==> config.mk <==
export PLATFORM = asap7
export DESIGN_NAME = multicycle_control_fsm
export DESIGN_NICKNAME = d
export VERILOG_FILES = /design/src/rtl/multicycle_control_fsm_pkg.sv /design/src/rtl/multicycle_control_fsm_decode.sv /design/src/rtl/multicycle_control_fsm.sv
export SDC_FILE = /design/constraint.sdc
export NUM_CORES = 1
export LEC_CHECK = 0
export BUFFER_PORTS_ARGS = -buffer_cell BUFx2_ASAP7_75t_R
export CORE_AREA = 1 1 7.2 7.4
export CORNER = BC
export DETAILED_ROUTE_END_ITERATION = 12
export DIE_AREA = 0 0 8.2 8.4
export PLACE_DENSITY = 0.55
export SETUP_SLACK_MARGIN = 20.0
export SKIP_LAST_GASP = 1
export SYNTH_ARGS = -nofsm -noshare
export SYNTH_HDL_FRONTEND = slang
export SYNTH_SLANG_ARGS = --single-unit
==> constraint.sdc <==
# times in ps, capacitances in fF
create_clock -name clk_i -period 210 [get_ports clk_i]
set_input_delay 10.5 -clock clk_i [delete_from_list [all_inputs] [get_ports clk_i]]
set_output_delay 10.5 -clock clk_i [all_outputs]
set_load 1 [all_outputs]
==> src/rtl/multicycle_control_fsm_pkg.sv <==
// Shared encodings for the multi-cycle control unit: opcodes, states, ALUOp
// values and the decoded opcode class.
package multicycle_control_fsm_pkg;

  typedef enum logic [2:0] {
    S_IDLE   = 3'd0,
    S_FETCH  = 3'd1,
    S_DECODE = 3'd2,
    S_EXEC   = 3'd3,
    S_MEM    = 3'd4,
    S_WB     = 3'd5
  } state_t;

  localparam logic [3:0] OP_R     = 4'b0000;
  localparam logic [3:0] OP_SHIFT = 4'b0001;
  localparam logic [3:0] OP_ADDI  = 4'b0010;
  localparam logic [3:0] OP_LW    = 4'b0100;
  localparam logic [3:0] OP_SW    = 4'b0101;
  localparam logic [3:0] OP_BEQ   = 4'b0110;

  localparam logic [1:0] ALUOP_ADD   = 2'b00;
  localparam logic [1:0] ALUOP_SUB   = 2'b01;
  localparam logic [1:0] ALUOP_FUNCT = 2'b10;

  typedef struct packed {
    logic is_r;
    logic is_shift;
    logic is_addi;
    logic is_lw;
    logic is_sw;
    logic is_beq;
    logic illegal;
  } op_class_t;

endpackage

==> src/rtl/multicycle_control_fsm_decode.sv <==
// Combinational opcode classifier: one-hot class flags, illegal for anything
// outside the defined instruction set.
module opcode_class_decode
  import multicycle_control_fsm_pkg::*;
(
  input  logic [3:0] opcode_i,
  output op_class_t  cls_o
);

  always_comb begin
    cls_o = '0;
    case (opcode_i)
      OP_R:     cls_o.is_r     = 1'b1;
      OP_SHIFT: cls_o.is_shift = 1'b1;
      OP_ADDI:  cls_o.is_addi  = 1'b1;
      OP_LW:    cls_o.is_lw    = 1'b1;
      OP_SW:    cls_o.is_sw    = 1'b1;
      OP_BEQ:   cls_o.is_beq   = 1'b1;
      default:  cls_o.illegal  = 1'b1;
    endcase
  end

endmodule

==> src/rtl/multicycle_control_fsm.sv <==
// Multi-cycle control unit: sequences FETCH/DECODE/EXEC/MEM/WB per opcode,
// stalls in MEM on mem_ready and aborts after MEM_TIMEOUT cycles.
module multicycle_control_fsm
  import multicycle_control_fsm_pkg::*;
#(
  parameter int MEM_TIMEOUT = 16
) (
  input  logic       clk_i,
  input  logic       rst_i,
  input  logic [3:0] opcode_i,
  input  logic       mem_ready_i,
  output logic       reg_dst_o,
  output logic       branch_o,
  output logic       mem_read_o,
  output logic       mem_write_o,
  output logic       reg_write_o,
  output logic       mem_to_reg_o,
  output logic       alu_src_o,
  output logic       shift_o,
  output logic [1:0] alu_op_o,
  output logic       pc_write_o,
  output logic       ir_write_o,
  output logic       illegal_op_o,
  output logic       mem_error_o,
  output logic [2:0] state_dbg_o
);

  localparam int CW = (MEM_TIMEOUT > 1) ? $clog2(MEM_TIMEOUT) : 1;

  state_t          state_q;
  logic [3:0]      opcode_q;
  logic [CW-1:0]   cnt_q;
  op_class_t       cls;
  logic [3:0]      dec_op;
  logic            timeout;

  // The IR is itself a register, so in DECODE its opcode is classified
  // directly; afterwards the latched copy drives every decision.
  assign dec_op  = (state_q == S_DECODE) ? opcode_i : opcode_q;
  assign timeout = (cnt_q == CW'(MEM_TIMEOUT - 1));

  opcode_class_decode u_dec (
    .opcode_i (dec_op),
    .cls_o    (cls)
  );

  always_ff @(posedge clk_i or posedge rst_i) begin
    if (rst_i) begin
      state_q  <= S_IDLE;
      opcode_q <= '0;
      cnt_q    <= '0;
    end else begin
      case (state_q)
        S_IDLE:   state_q <= S_FETCH;
        S_FETCH:  state_q <= S_DECODE;
        S_DECODE: begin
          opcode_q <= opcode_i;
          state_q  <= cls.illegal ? S_FETCH : S_EXEC;
        end
        S_EXEC: begin
          cnt_q <= '0;
          if (cls.is_lw || cls.is_sw) state_q <= S_MEM;
          else if (cls.is_beq)        state_q <= S_FETCH;
          else                        state_q <= S_WB;
        end
        S_MEM: begin
          if (mem_ready_i)  state_q <= cls.is_lw ? S_WB : S_FETCH;
          else if (timeout) state_q <= S_FETCH;
          else              cnt_q   <= cnt_q + 1'b1;
        end
        S_WB:     state_q <= S_FETCH;
        default:  state_q <= S_IDLE;
      endcase
    end
  end

  always_comb begin
    reg_dst_o    = 1'b0;
    branch_o     = 1'b0;
    mem_read_o   = 1'b0;
    mem_write_o  = 1'b0;
    reg_write_o  = 1'b0;
    mem_to_reg_o = 1'b0;
    alu_src_o    = 1'b0;
    shift_o      = 1'b0;
    alu_op_o     = ALUOP_ADD;
    pc_write_o   = 1'b0;
    ir_write_o   = 1'b0;
    illegal_op_o = 1'b0;
    mem_error_o  = 1'b0;
    case (state_q)
      S_FETCH:  ir_write_o = 1'b1;
      S_DECODE: begin
        illegal_op_o = cls.illegal;
        pc_write_o   = cls.illegal;
      end
      S_EXEC, S_WB: begin
        alu_src_o = cls.is_addi | cls.is_lw | cls.is_sw;
        shift_o   = cls.is_shift;
        alu_op_o  = cls.is_r ? ALUOP_FUNCT : (cls.is_beq ? ALUOP_SUB : ALUOP_ADD);
        if (state_q == S_EXEC) begin
          branch_o   = cls.is_beq;
          pc_write_o = cls.is_beq;
        end else begin
          reg_write_o  = 1'b1;
          pc_write_o   = 1'b1;
          reg_dst_o    = cls.is_r | cls.is_shift;
          mem_to_reg_o = cls.is_lw;
        end
      end
      S_MEM: begin
        alu_src_o   = 1'b1;
        mem_read_o  = cls.is_lw;
        mem_write_o = cls.is_sw;
        // A ready on the timeout cycle completes normally, no error.
        if (mem_ready_i) begin
          pc_write_o = cls.is_sw;
        end else if (timeout) begin
          mem_error_o = 1'b1;
          pc_write_o  = 1'b1;
        end
      end
      default: ;
    endcase
  end

  assign state_dbg_o = state_q;

endmodule

==> key figures, run 1 <==
Power and ir drop
  • Fraction of power consumed by sequential logic: 22.2%
  • Logic gate share of total power: 69.8%
  • Leakage power total: 11.7 nW
  • Total Power Consumption: 650 µW
  • Peak supply drop: 9.07 mV
  • Net switching power figure: 258 µW
  • Cell internal power dissipation: 392 µW
  • Power density over the cells: 34,700 nW/µm²
  • Switching share of total power: 39.7%
  • Clock network power share: 8.1%

Cells and area
  • Flip-flop and latch area: 4.17 µm²
  • Share of post-route cells with drive strength above 1: 57.1%
  • Layout fillers: 195
  • Area of all placed cells without fillers: 18.7 µm²
  • Count of placed standard cells in the final layout, fillers left out: 207
  • Antenna diode count: 0
  • Post-synthesis to final-layout area growth: 48.6%
  • Final core utilization: 49.0%
  • Area of the multi-input gates: 7.01 µm²
  • Layout Nets: 169

Drt
  • Residual DRC count: 0
  • First DRT Iteration DRCs: 22
  • Uppermost signal routing layer after detailed routing: M5
  • Detail-routed net length per standard cell: 1.59 µm
  • Routed via count divided by cell count: 5.77
  • Total M3 wirelength after detailed routing: 175 µm
  • Sum of routed wire segments on M2: 114 µm
  • Total via count after detailed routing: 1,194
  • Aggregate routed wire length: 329 µm
  • Length of the first detailed-routing pass in iterations: 3
  • Final antenna-violating net count: 0
  • M4 Wirelength: 29 µm

STA
  • Setup TNS after final layout: -40.8 ps
  • Endpoints failing setup: 6
  • Final clock period utilization by the worst path: 105%
  • Unrepaired setup endpoints after global routing: true
  • Measured slew at the worst slew-check pin: 70.2 ps
  • Final min period: 220 ps
  • Final hold slack: 5.10 ps
  • Final Hold Viols: 0
  • Highest achievable clock rate: 4540 MHz
  • Clock skew after layout: 1.45 ps
  • Pins over their slew limit: 0
  • Headroom to the max-slew limit: 78.0%
  • Final Worst Setup Slack: -10.4 ps

Critical path
  • Critical path class: flip-flop to output port
  • Highest net fanout along the worst path: 9
  • Slowest Stage Delay on Critical Path: 45 ps
  • Dominant delay contributor by cell family on the critical path: compound AO/OA/AOI/OAI gates
  • Critical path buffers and inverters: 4
  • Dominant cell type by count on the critical path: BUFx3
  • Critical path data arrival time: 210 ps
  • Critical path startpoint category: flip-flop
  • CP Data Required Time: 200 ps
  • Worst setup EP type: output port
  • Master of the slowest instance on the critical path: DFFASRHQNx1
  • Critical path, cell by cell: BUFx3, INVx6, AND4x2, AO21x1, INVx1, OA211x2, AO32x1, BUFx3

Flow run
  • # Max-Cap Violations: 0

Placed design
  • Routability Congestion: 0.498
  • Number of I/O port buffers: 23
  • Worst setup slack after placement: 13.5 ps
  • DP Area: 16.0 µm²
  • Half-perimeter wire length of the detailed placement result: 241 µm
  • Number of cells after detailed placement: 179

Global route
  • Pin count of the biggest net entering global routing: 12
  • Grt ovf: 0
  • Global routing usage summed across all routing layers: 6.07%
  • Number of global-route vias before repair: 1,099
  • Wire length of the first global-routing pass: 514 µm

CTS
  • Clock insertion delay at the later pin of the skew report: 30 ps
  • CTS tree: done
  • Clock Sink Count: 11
  • Number of buffers created by CTS: 3
  • H-tree lvl count: 1
  • Clock root buffer: BUFx2
  • Clock Tree Buf Depth: 2
  • Clock-pin transition on the worst setup and hold timing paths: 15 ps

Logic synthesis
  • Number of synthesized register bits: 11
  • Adder and majority gate portion of the synthesized area: 0%
  • Synthesis warning total: 1
  • Distinct cells, synth: 32
  • Post-synth top area cell: DFFASRHQNx1
  • Synth Instances: 98
  • Sequential fraction of the synthesis area: 33.1%
  • Xor and xnor fraction of the mapped netlist area: 1.27%
  • Share of synthesized cell area in and, or, nand and nor gates: 35.5%
  • Post-synthesis instance area: 12.6 µm²
  • Compound-gate portion of the synthesized area: 17.3%
  • Avg Inst Size Synth: 0.129 µm²
  • Portion of synthesized cell area occupied by the leading cell type: 33.1%
  • Cell types occupying the most area after synthesis: DFFASRHQNx1 (33%), AND2x2 (6.9%), AND3x1 (6.2%)
  • Largest family of logic cells by synthesized area: simple AND/OR/NAND/NOR gates

Floorplanning
  • Number of top-level design ports: 24
  • Floorplan row count: 23
  • Vertical die dimension: 8.40 µm
  • Die Outline Area: 68.9 µm²
  • Initial Utilization: 33.0%
  • Area of the placeable core: 38.2 µm²
  • Die extent in x: 8.20 µm

Run status
  • Violated checks: setup timing
  • Status: complete, but fails checks

Worst hold path
  • Hold Path Class: input port to async pin
[routing by layer]
layer	GRT usage (%)	vias to the layer above
M7	0	-
M6	0	0
M5	1.16	0
M4	2.76	17
M3	13.7	81
M2	11.7	635
M1	-	461
[final cells by class]
| type | instances | area share [%] |
|---|---|---|
| multi-input cells | 66 | 37.4 |
| repair buffers | 56 | 25.3 |
| flip-flops and latches | 11 | 22.3 |
| well taps | 46 | 7.16 |
| inverters | 13 | 3.74 |
| tie cells | 11 | 2.57 |
| clock buffers | 4 | 1.56 |
[registers in the layout (all words and copies together) (netlist names)]
signal and flops:
opcode_q 4, cnt_q 4, state_dbg_o 3
[synth_stat cells, drive strengths merged]
cell and number:
AO221 1, AND4 6, OA211 2, OA21 2, AOI221 1, OR3 5, OR4 2, XOR2 1
AO21 8, DFFASRHQN 11, NOR2 4, OR5 1, OAI21 2, BUF 7, INV 13, NAND2 1
OR2 2, AND2 10, AND5 4, TIEHI 1, AOI21 3, AO32 1, AND3 10
[logic make-up (layout without fill, tap and decap cells)]
group	Yosys count	after routing
and+or+nand+nor	45	45
AOI/OAI and AO/OA	20	20
buffers and inverters	20	73
DFF	11	11
other	1	11
xor gates and xnor gates	1	1
[layout by cell type, fill, tap and decap left out, drive strengths merged, types with 2 or more instances in the layout]
| cell | Yosys | final |
|---|---|---|
| AND3 | 10 | 10 |
| OR3 | 5 | 5 |
| OAI21 | 2 | 2 |
| AND4 | 6 | 6 |
| AOI21 | 3 | 3 |
| OA21 | 2 | 2 |
| OR2 | 2 | 2 |
| INV | 13 | 13 |
| NOR2 | 4 | 4 |
| BUF | 7 | 60 |
| OR4 | 2 | 2 |
| AO21 | 8 | 8 |
| TIEHI | 1 | 11 |
| AND2 | 10 | 10 |
| DFFASRHQN | 11 | 11 |
| OA211 | 2 | 2 |
| AND5 | 4 | 4 |
[power by group through the flow]
stage | clock network (mW) | logic [mW] | registers (mW)
final | 0.0525 | 0.453 | 0.144
after CTS | 0.0535 | 0.419 | 0.143
after global routing | 0.0568 | 0.468 | 0.145
after detailed placement | 0 | 0.343 | 0.151
after floorplan | 0 | 0.299 | 0.137
after global placement | 0 | 0.345 | 0.151
[worst paths after layout]
path	start	endpoint	slack (ps)	depth (start not counted)
max	state_dbg_o[1]$_DFFE_PP0P_	alu_src_o	-10	8
min reg2reg	cnt_q[3]$_DFFE_PP0P_	cnt_q[3]$_DFFE_PP0P_	40	1
max reg2reg	state_dbg_o[1]$_DFFE_PP0P_	state_dbg_o[0]$_DFFE_PP0P_	19	9
min in group clk_i	opcode_i[3]	opcode_q[3]$_DFF_PP0_	7	3
max in group asynchronous	rst_i	cnt_q[3]$_DFFE_PP0P_	191	3
min	rst_i	opcode_q[0]$_DFF_PP0_	5	3
[tightest hold or removal path, stage by stage]
cell   delay [ps]
BUFx2          10
BUFx2          12
INVx1          28
[what timing repair did]
item / CTS / global route
setup buffers: 12 / 7
endpoints found under the hold margin: 15 / 0
setup endpoints to repair: 10 / 13
gates cloned: 0 / 0
hold buffers: 5 / 0
pin swaps: 6 / 4
gates resized for setup: 9 / 5
Power figures use the tool's default switching activity.
==> run 2: changes to the inputs <==
- CORE_AREA: 1 1 7.2 7.4 -> 1 1 6.4 6.6
- DIE_AREA: 0 0 8.2 8.4 -> 0 0 7.4 7.6
- PLACE_DENSITY: 0.55 -> 0.69
==> run 2 against run 1 <==
  * The run still ends with setup timing unresolved
  * Worst hold slack gained 0.50 ps
  * Critical path type unchanged
  * Combinational power shrank 8.2%
  * Highest routed layer unchanged
  * Die area shrank 18%
  * Clock power grew 1%
  * Cell count shrank 7.7%
  * Global-route usage grew 1.5 points
  * Via count shrank 2.4%
  * Count of clock-buffer cells in the layout is the same
  * Sequential cell count is the same
  * Utilization grew 12 points
  * Register-to-register slack gained 6 ps
==> key figures, run 2 (synthesized netlist as in run 1, its figures left out) <==
Cells and area
  • Layout Nets: 159
  • Layout fillers: 169
  • Flip-flop and latch area: 4.17 µm²
  • Antenna diode count: 0
  • Area of the multi-input gates: 6.97 µm²
  • Leading cell types in the layout, fill and taps excluded: BUFx2 (25), BUFx3 (24), DFFASRHQNx1 (11), TIEHIx1 (11), INVx1 (10)
  • Area of all placed cells without fillers: 17.6 µm²
  • Final core utilization: 60.8%
  • Commonest non-fill, non-tap cell in the layout: BUFx2
  • Share of post-route cells with drive strength above 1: 54.3%
  • Post-synthesis to final-layout area growth: 39.2%

Placed design
  • Number of I/O port buffers: 23
  • Half-perimeter wire length of the detailed placement result: 237 µm
  • Routability Congestion: 0.560
  • DP Area: 15.8 µm²
  • Worst setup slack after placement: 16.9 ps

Critical path
  • CP Data Required Time: 200 ps
  • Critical path, cell by cell: BUFx3, AND4x2, AO21x1, BUFx3, AND2x4, AND4x2, BUFx3
  • Highest net fanout along the worst path: 5
  • Master of the slowest instance on the critical path: DFFASRHQNx1
  • Slowest Stage Delay on Critical Path: 54 ps
  • Critical path data arrival time: 214 ps
  • Dominant cell type by count on the critical path: BUFx3
  • Worst setup EP type: output port
  • Critical path startpoint category: flip-flop
  • Critical path class: flip-flop to output port

Global route
  • Number of global-route vias before repair: 1,100
  • Global routing usage summed across all routing layers: 7.53%
  • Grt ovf: 0
  • M4 Resource Use GR: 2.72%
  • M3 routing resource usage after global routing: 15.0%
  • Highest-utilization routing layer at the global route stage: M2
  • Wire length of the first global-routing pass: 526 µm
  • M2 Resource Use GR: 16.4%
  • Pin count of the biggest net entering global routing: 12

Floorplanning
  • Vertical die dimension: 7.60 µm
  • Die extent in x: 7.40 µm
  • Floorplan row count: 20
  • Die Outline Area: 56.2 µm²
  • Area of the placeable core: 28.9 µm²
  • Initial Utilization: 43.7%
  • Number of top-level design ports: 24

Drt
  • Residual DRC count: 0
  • Length of the first detailed-routing pass in iterations: 2
  • Final antenna-violating net count: 0
  • Routed via count divided by cell count: 6.10
  • Total via count after detailed routing: 1,165
  • Aggregate routed wire length: 326 µm
  • Detail-routed net length per standard cell: 1.71 µm
  • First DRT Iteration DRCs: 9

STA
  • Measured slew at the worst slew-check pin: 68.6 ps
  • Headroom to the max-slew limit: 78.6%
  • Highest achievable clock rate: 4450 MHz
  • Endpoints failing setup: 5
  • Final clock period utilization by the worst path: 107%
  • Final hold slack: 5.60 ps
  • Final Hold Viols: 0
  • Unrepaired setup endpoints after global routing: true
  • Pins over their slew limit: 0
  • Final min period: 225 ps
  • Final Worst Setup Slack: -14.6 ps
  • Clock skew after layout: 1.86 ps

Power and ir drop
  • Total Power Consumption: 613 µW
  • Switching share of total power: 40.7%
  • Clock network power share: 8.6%
  • Logic gate share of total power: 67.8%
  • Power density over the cells: 34,900 nW/µm²
  • Cell internal power dissipation: 363 µW
  • Leakage power total: 10.5 nW
  • Peak supply drop: 12.1 mV
  • Fraction of power consumed by sequential logic: 23.6%
  • Net switching power figure: 250 µW

CTS
  • Clock root buffer: BUFx2
  • Clock Tree Buf Depth: 2
  • Number of buffers created by CTS: 3
  • H-tree lvl count: 1
  • CTS tree: done
  • Clock Sink Count: 11
  • Clock insertion delay at the later pin of the skew report: 30 ps
  • Clock-pin transition on the worst setup and hold timing paths: 16 ps

Run status
  • Violated checks: setup timing
  • Status: complete, but fails checks

Flow run
  • # Max-Cap Violations: 0

Worst hold path
  • Hold Path Class: input port to async pin
==> run 2: path summary, 6_finish.rpt <==
| check | end | from | cells past startpoint | slack [ps] |
|---|---|---|---|---|
| min in group clk_i | opcode_q[3]$_DFF_PP0_ | opcode_i[3] | 3 | 7 |
| worst max-delay path | alu_op_o[1] | state_dbg_o[0]$_DFFE_PP0P_ | 7 | -15 |
| worst max register to register | cnt_q[2]$_DFFE_PP0P_ | state_dbg_o[0]$_DFFE_PP0P_ | 7 | 25 |
| max in group asynchronous | cnt_q[0]$_DFFE_PP0P_ | rst_i | 3 | 192 |
| worst min register to register | cnt_q[3]$_DFFE_PP0P_ | cnt_q[3]$_DFFE_PP0P_ | 1 | 40 |
| worst min-delay path | opcode_q[2]$_DFF_PP0_ | rst_i | 3 | 6 |
==> run 2: layer usage <==
metal  part of all wire [%]  routed length [µm]  vias to the layer above
M4                       10                  34                       16
M3                       49                 161                       89
M6                        0                   0                        0
M1                        -                   -                      441
M7                        0                   0                        -
M2                       36                 118                      619
M5                      3.7                  12                        0
==> run 2: repair_timing <==
action | CTS | global route
gates cloned | 1 | 0
setup buffers | 6 | 2
hold buffers | 5 | 0
endpoints found under the setup margin | 9 | 10
gates resized for setup | 9 | 5
pin swaps | 4 | 1
hold endpoints to repair | 15 | 0
==> run 2: cell type report <==
cell class,count,area share (%)
clock buffers,4,1.66
inverters,13,3.99
multi-input cells,66,39.7
flip-flops and latches,11,23.8
well taps,40,6.64
tie cells,11,2.74
repair buffers,46,21.5
==> run 2: power by group through the flow <==
stage | clock network [mW] | registers (mW) | logic (mW)
final | 0.0530 | 0.144 | 0.416
after global routing | 0.0567 | 0.147 | 0.429
after CTS | 0.0536 | 0.144 | 0.398
after detailed placement | 0 | 0.144 | 0.348
after global placement | 0 | 0.144 | 0.349
after floorplan | 0 | 0.137 | 0.299
==> run 2: through the flow <==
stage | TNS [ps] | cells
3_5_place_dp | 0 | 173
6_report | -53.6 | 191
2_1_floorplan | 0 | 108
4_1_cts | -42.9 | 189
3_3_place_gp | 0 | 173
5_1_grt | -76.5 | 191
==> run 2: critical path, delay by kind of cell, from the launching register on <==
family	cells	cell delay, ps
AO/OA/AOI/OAI	1	14
buffers and inverters	3	49
flip-flops	1	54
AND/OR/NAND/NOR	3	65
==> run 3: changes to the inputs <==
- CORE_AREA: 1 1 6.4 6.6 -> 1 1 6 6.2
- DIE_AREA: 0 0 7.4 7.6 -> 0 0 7 7.2
- GPL_ROUTABILITY_DRIVEN: not set -> 0
- PLACE_DENSITY: 0.69 -> 0.78
==> run 3 against run 2 <==
  * The run still ends with setup timing unresolved
  * Design area up 0.42%
  * Worst setup slack lost 0.51 ps
  * Die area is 10% lower
  * Worst hold slack got worse by 0.088 ps
  * Critical path depth unchanged
  * Count of clock-buffer cells in the layout unchanged
  * Non-clock buffer count unchanged
  * Maximum frequency fell by 0.23%
  * Critical endpoint is now alu_src_o
  * Highest routed layer unchanged
==> key figures, run 3 (synthesized netlist as in run 1, its figures left out) <==
Run status
  • Status: complete, but fails checks
  • Violated checks: setup timing

Critical path
  • End of the worst register-to-register path: cnt_q[3]$_DFFE_PP0P_
  • Critical path class: flip-flop to output port
  • Worst setup EP type: output port
  • Critical path startpoint category: flip-flop
  • Critical path buffers and inverters: 3
  • Critical path, cell by cell: BUFx3, AND4x2, AO21x1, INVx1, OA211x2, AO32x1, BUFx3
  • Master of the slowest instance on the critical path: DFFASRHQNx1
  • Critical path data arrival time: 215 ps
  • Worst r2r src: state_dbg_o[0]$_DFFE_PP0P_
  • Slowest Stage Delay on Critical Path: 52 ps
  • Slack of the worst reg-to-reg path: 19 ps
  • R2R depth: 7
  • Highest net fanout along the worst path: 6
  • CP Data Required Time: 200 ps
  • Dominant delay contributor by cell family on the critical path: compound AO/OA/AOI/OAI gates
  • Dominant cell type by count on the critical path: BUFx3

STA
  • Final min period: 225 ps
  • Setup TNS after final layout: -52.4 ps
  • Pins over their slew limit: 0
  • Final Worst Setup Slack: -15.2 ps
  • Highest achievable clock rate: 4440 MHz
  • Headroom to the max-slew limit: 77.7%
  • Endpoints failing setup: 4
  • Final Hold Viols: 0
  • Final clock period utilization by the worst path: 107%
  • Measured slew at the worst slew-check pin: 71.4 ps
  • Clock skew after layout: 1.69 ps
  • Unrepaired setup endpoints after global routing: true

Cells and area
  • Commonest non-fill, non-tap cell in the layout: BUFx2
  • Share of post-route cells with drive strength above 1: 54.3%
  • Layout fillers: 131
  • Leading cell types in the layout, fill and taps excluded: BUFx2 (26), BUFx3 (19), DFFASRHQNx1 (11), TIEHIx1 (11)
  • Post-synthesis to final-layout area growth: 39.8%
  • Layout Nets: 159
  • Count of placed standard cells in the final layout, fillers left out: 187
  • Antenna diode count: 0

CTS
  • Clock root buffer: BUFx2
  • H-tree lvl count: 1
  • Clock-pin transition on the worst setup and hold timing paths: 17 ps
  • Clock insertion delay at the later pin of the skew report: 30 ps
  • CTS tree: done
  • Clock Tree Buf Depth: 2
  • Number of buffers created by CTS: 3
  • Clock Sink Count: 11

Drt
  • Aggregate routed wire length: 295 µm
  • Length of the first detailed-routing pass in iterations: 3
  • Residual DRC count: 0
  • Total via count after detailed routing: 1,168
  • First DRT Iteration DRCs: 5
  • Routed via count divided by cell count: 6.25
  • Final antenna-violating net count: 0
  • Detail-routed net length per standard cell: 1.58 µm

Power and ir drop
  • Cell internal power dissipation: 386 µW
  • Total Power Consumption: 635 µW
  • Net switching power figure: 248 µW
  • Peak supply drop: 16.5 mV
  • Switching share of total power: 39.2%
  • Clock network power share: 12.7%
  • Logic gate share of total power: 64.0%
  • Leakage power total: 10.7 nW
  • Power density over the cells: 36,000 nW/µm²
  • Fraction of power consumed by sequential logic: 23.3%

Placed design
  • Number of I/O port buffers: 23
  • Worst setup slack after placement: 11.5 ps
  • Half-perimeter wire length of the detailed placement result: 217 µm
  • Number of cells after detailed placement: 167

Global route
  • Number of global-route vias before repair: 1,076
  • Pin count of the biggest net entering global routing: 12
  • Grt ovf: 0
  • Global routing usage summed across all routing layers: 7.51%
  • Wire length of the first global-routing pass: 487 µm

Floorplanning
  • Area of the placeable core: 24.1 µm²
  • Die Outline Area: 50.4 µm²
  • Initial Utilization: 52.2%
  • Die extent in x: 7 µm
  • Number of top-level design ports: 24
  • Floorplan row count: 18
  • Vertical die dimension: 7.20 µm

Worst hold path
  • Hold Path Class: input port to async pin

Flow run
  • # Max-Cap Violations: 0
==> run 3: cell count changes in the layout (fill, tap and decap cells not counted) <==
| cell | before | now |
|---|---|---|
| AND2x2 | 9 | 10 |
| BUFx6f | 1 | 2 |
| AND2x4 | 1 | 0 |
| BUFx3 | 24 | 19 |
| BUFx12 | 0 | 1 |
| BUFx4f | 0 | 2 |
| BUFx2 | 25 | 26 |
==> run 3: routing by layer <==
layer | wire length, µm | global-route usage (%) | vias to the layer above | part of all wire, %
M7 | 0 | 0 | - | 0
M5 | 13 | 2.50 | 0 | 4.4
M3 | 145 | 15.2 | 100 | 49
M2 | 97 | 16.5 | 610 | 33
M4 | 38 | 2.54 | 17 | 13
M6 | 0 | 0 | 0 | 0
M1 | - | - | 441 | -
==> run 3: worst max-delay path by stage <==
stage | cells after the start | from | slack (ps) | endpoint
floorplan | 8 | state_dbg_o[0]$_DFFE_PP0P_ | 22 | cnt_q[3]$_DFFE_PP0P_
global placement | 6 | state_dbg_o[1]$_DFFE_PP0P_ | 13 | alu_op_o[1]
detailed placement | 7 | state_dbg_o[1]$_DFFE_PP0P_ | 11 | alu_src_o
CTS | 5 | state_dbg_o[1]$_DFFE_PP0P_ | -14 | alu_src_o
global route | 7 | state_dbg_o[0]$_DFFE_PP0P_ | -18 | alu_src_o
finish | 7 | state_dbg_o[0]$_DFFE_PP0P_ | -15 | alu_src_o
==> run 3: area by class of cell <==
type	count	area, µm²	share of cell area [%]
Multi-Input combinational cell	66	6.91	39.2
Sequential cell	11	4.17	23.7
Inverter	13	0.700	3.97
Tap cell	36	1.05	5.96
Clock buffer	4	0.452	2.56
Tie cell	11	0.481	2.73
Timing Repair Buffer	46	3.86	21.9
==> run 3: stage by stage <==
stage	utilization [%]	instance area (µm²)	hold WS [ps]
2_1_floorplan	-	13.0	10.1
3_3_place_gp	64.3	15.5	27.0
3_5_place_dp	64.3	15.5	27.1
4_1_cts	71.9	17.4	5.51
5_1_grt	73.0	17.6	5.19
6_report	73.0	17.6	5.51
==> run 3: power groups by stage <==
stage          registers, mW  logic (mW)  clock network [mW]
2_1_floorplan          0.137       0.299                   0
3_3_place_gp           0.151       0.332                   0
3_5_place_dp           0.151       0.332                   0
4_1_cts                0.147       0.387              0.0809
5_1_grt                0.150       0.421              0.0835
6_report               0.148       0.406              0.0807
==> run 3: tightest hold or removal path: stages <==
cell   delay (ps)
BUFx2          10
BUFx2          12
INVx1          29
==> run 3: what timing repair did <==
item / 4_1_cts / 5_1_grt
pin swaps: 7 / 1
setup buffers: 10 / 1
gates resized for setup: 7 / 6
endpoints found under the hold margin: 15 / 0
setup endpoints to repair: 12 / 12
hold buffers: 5 / 0
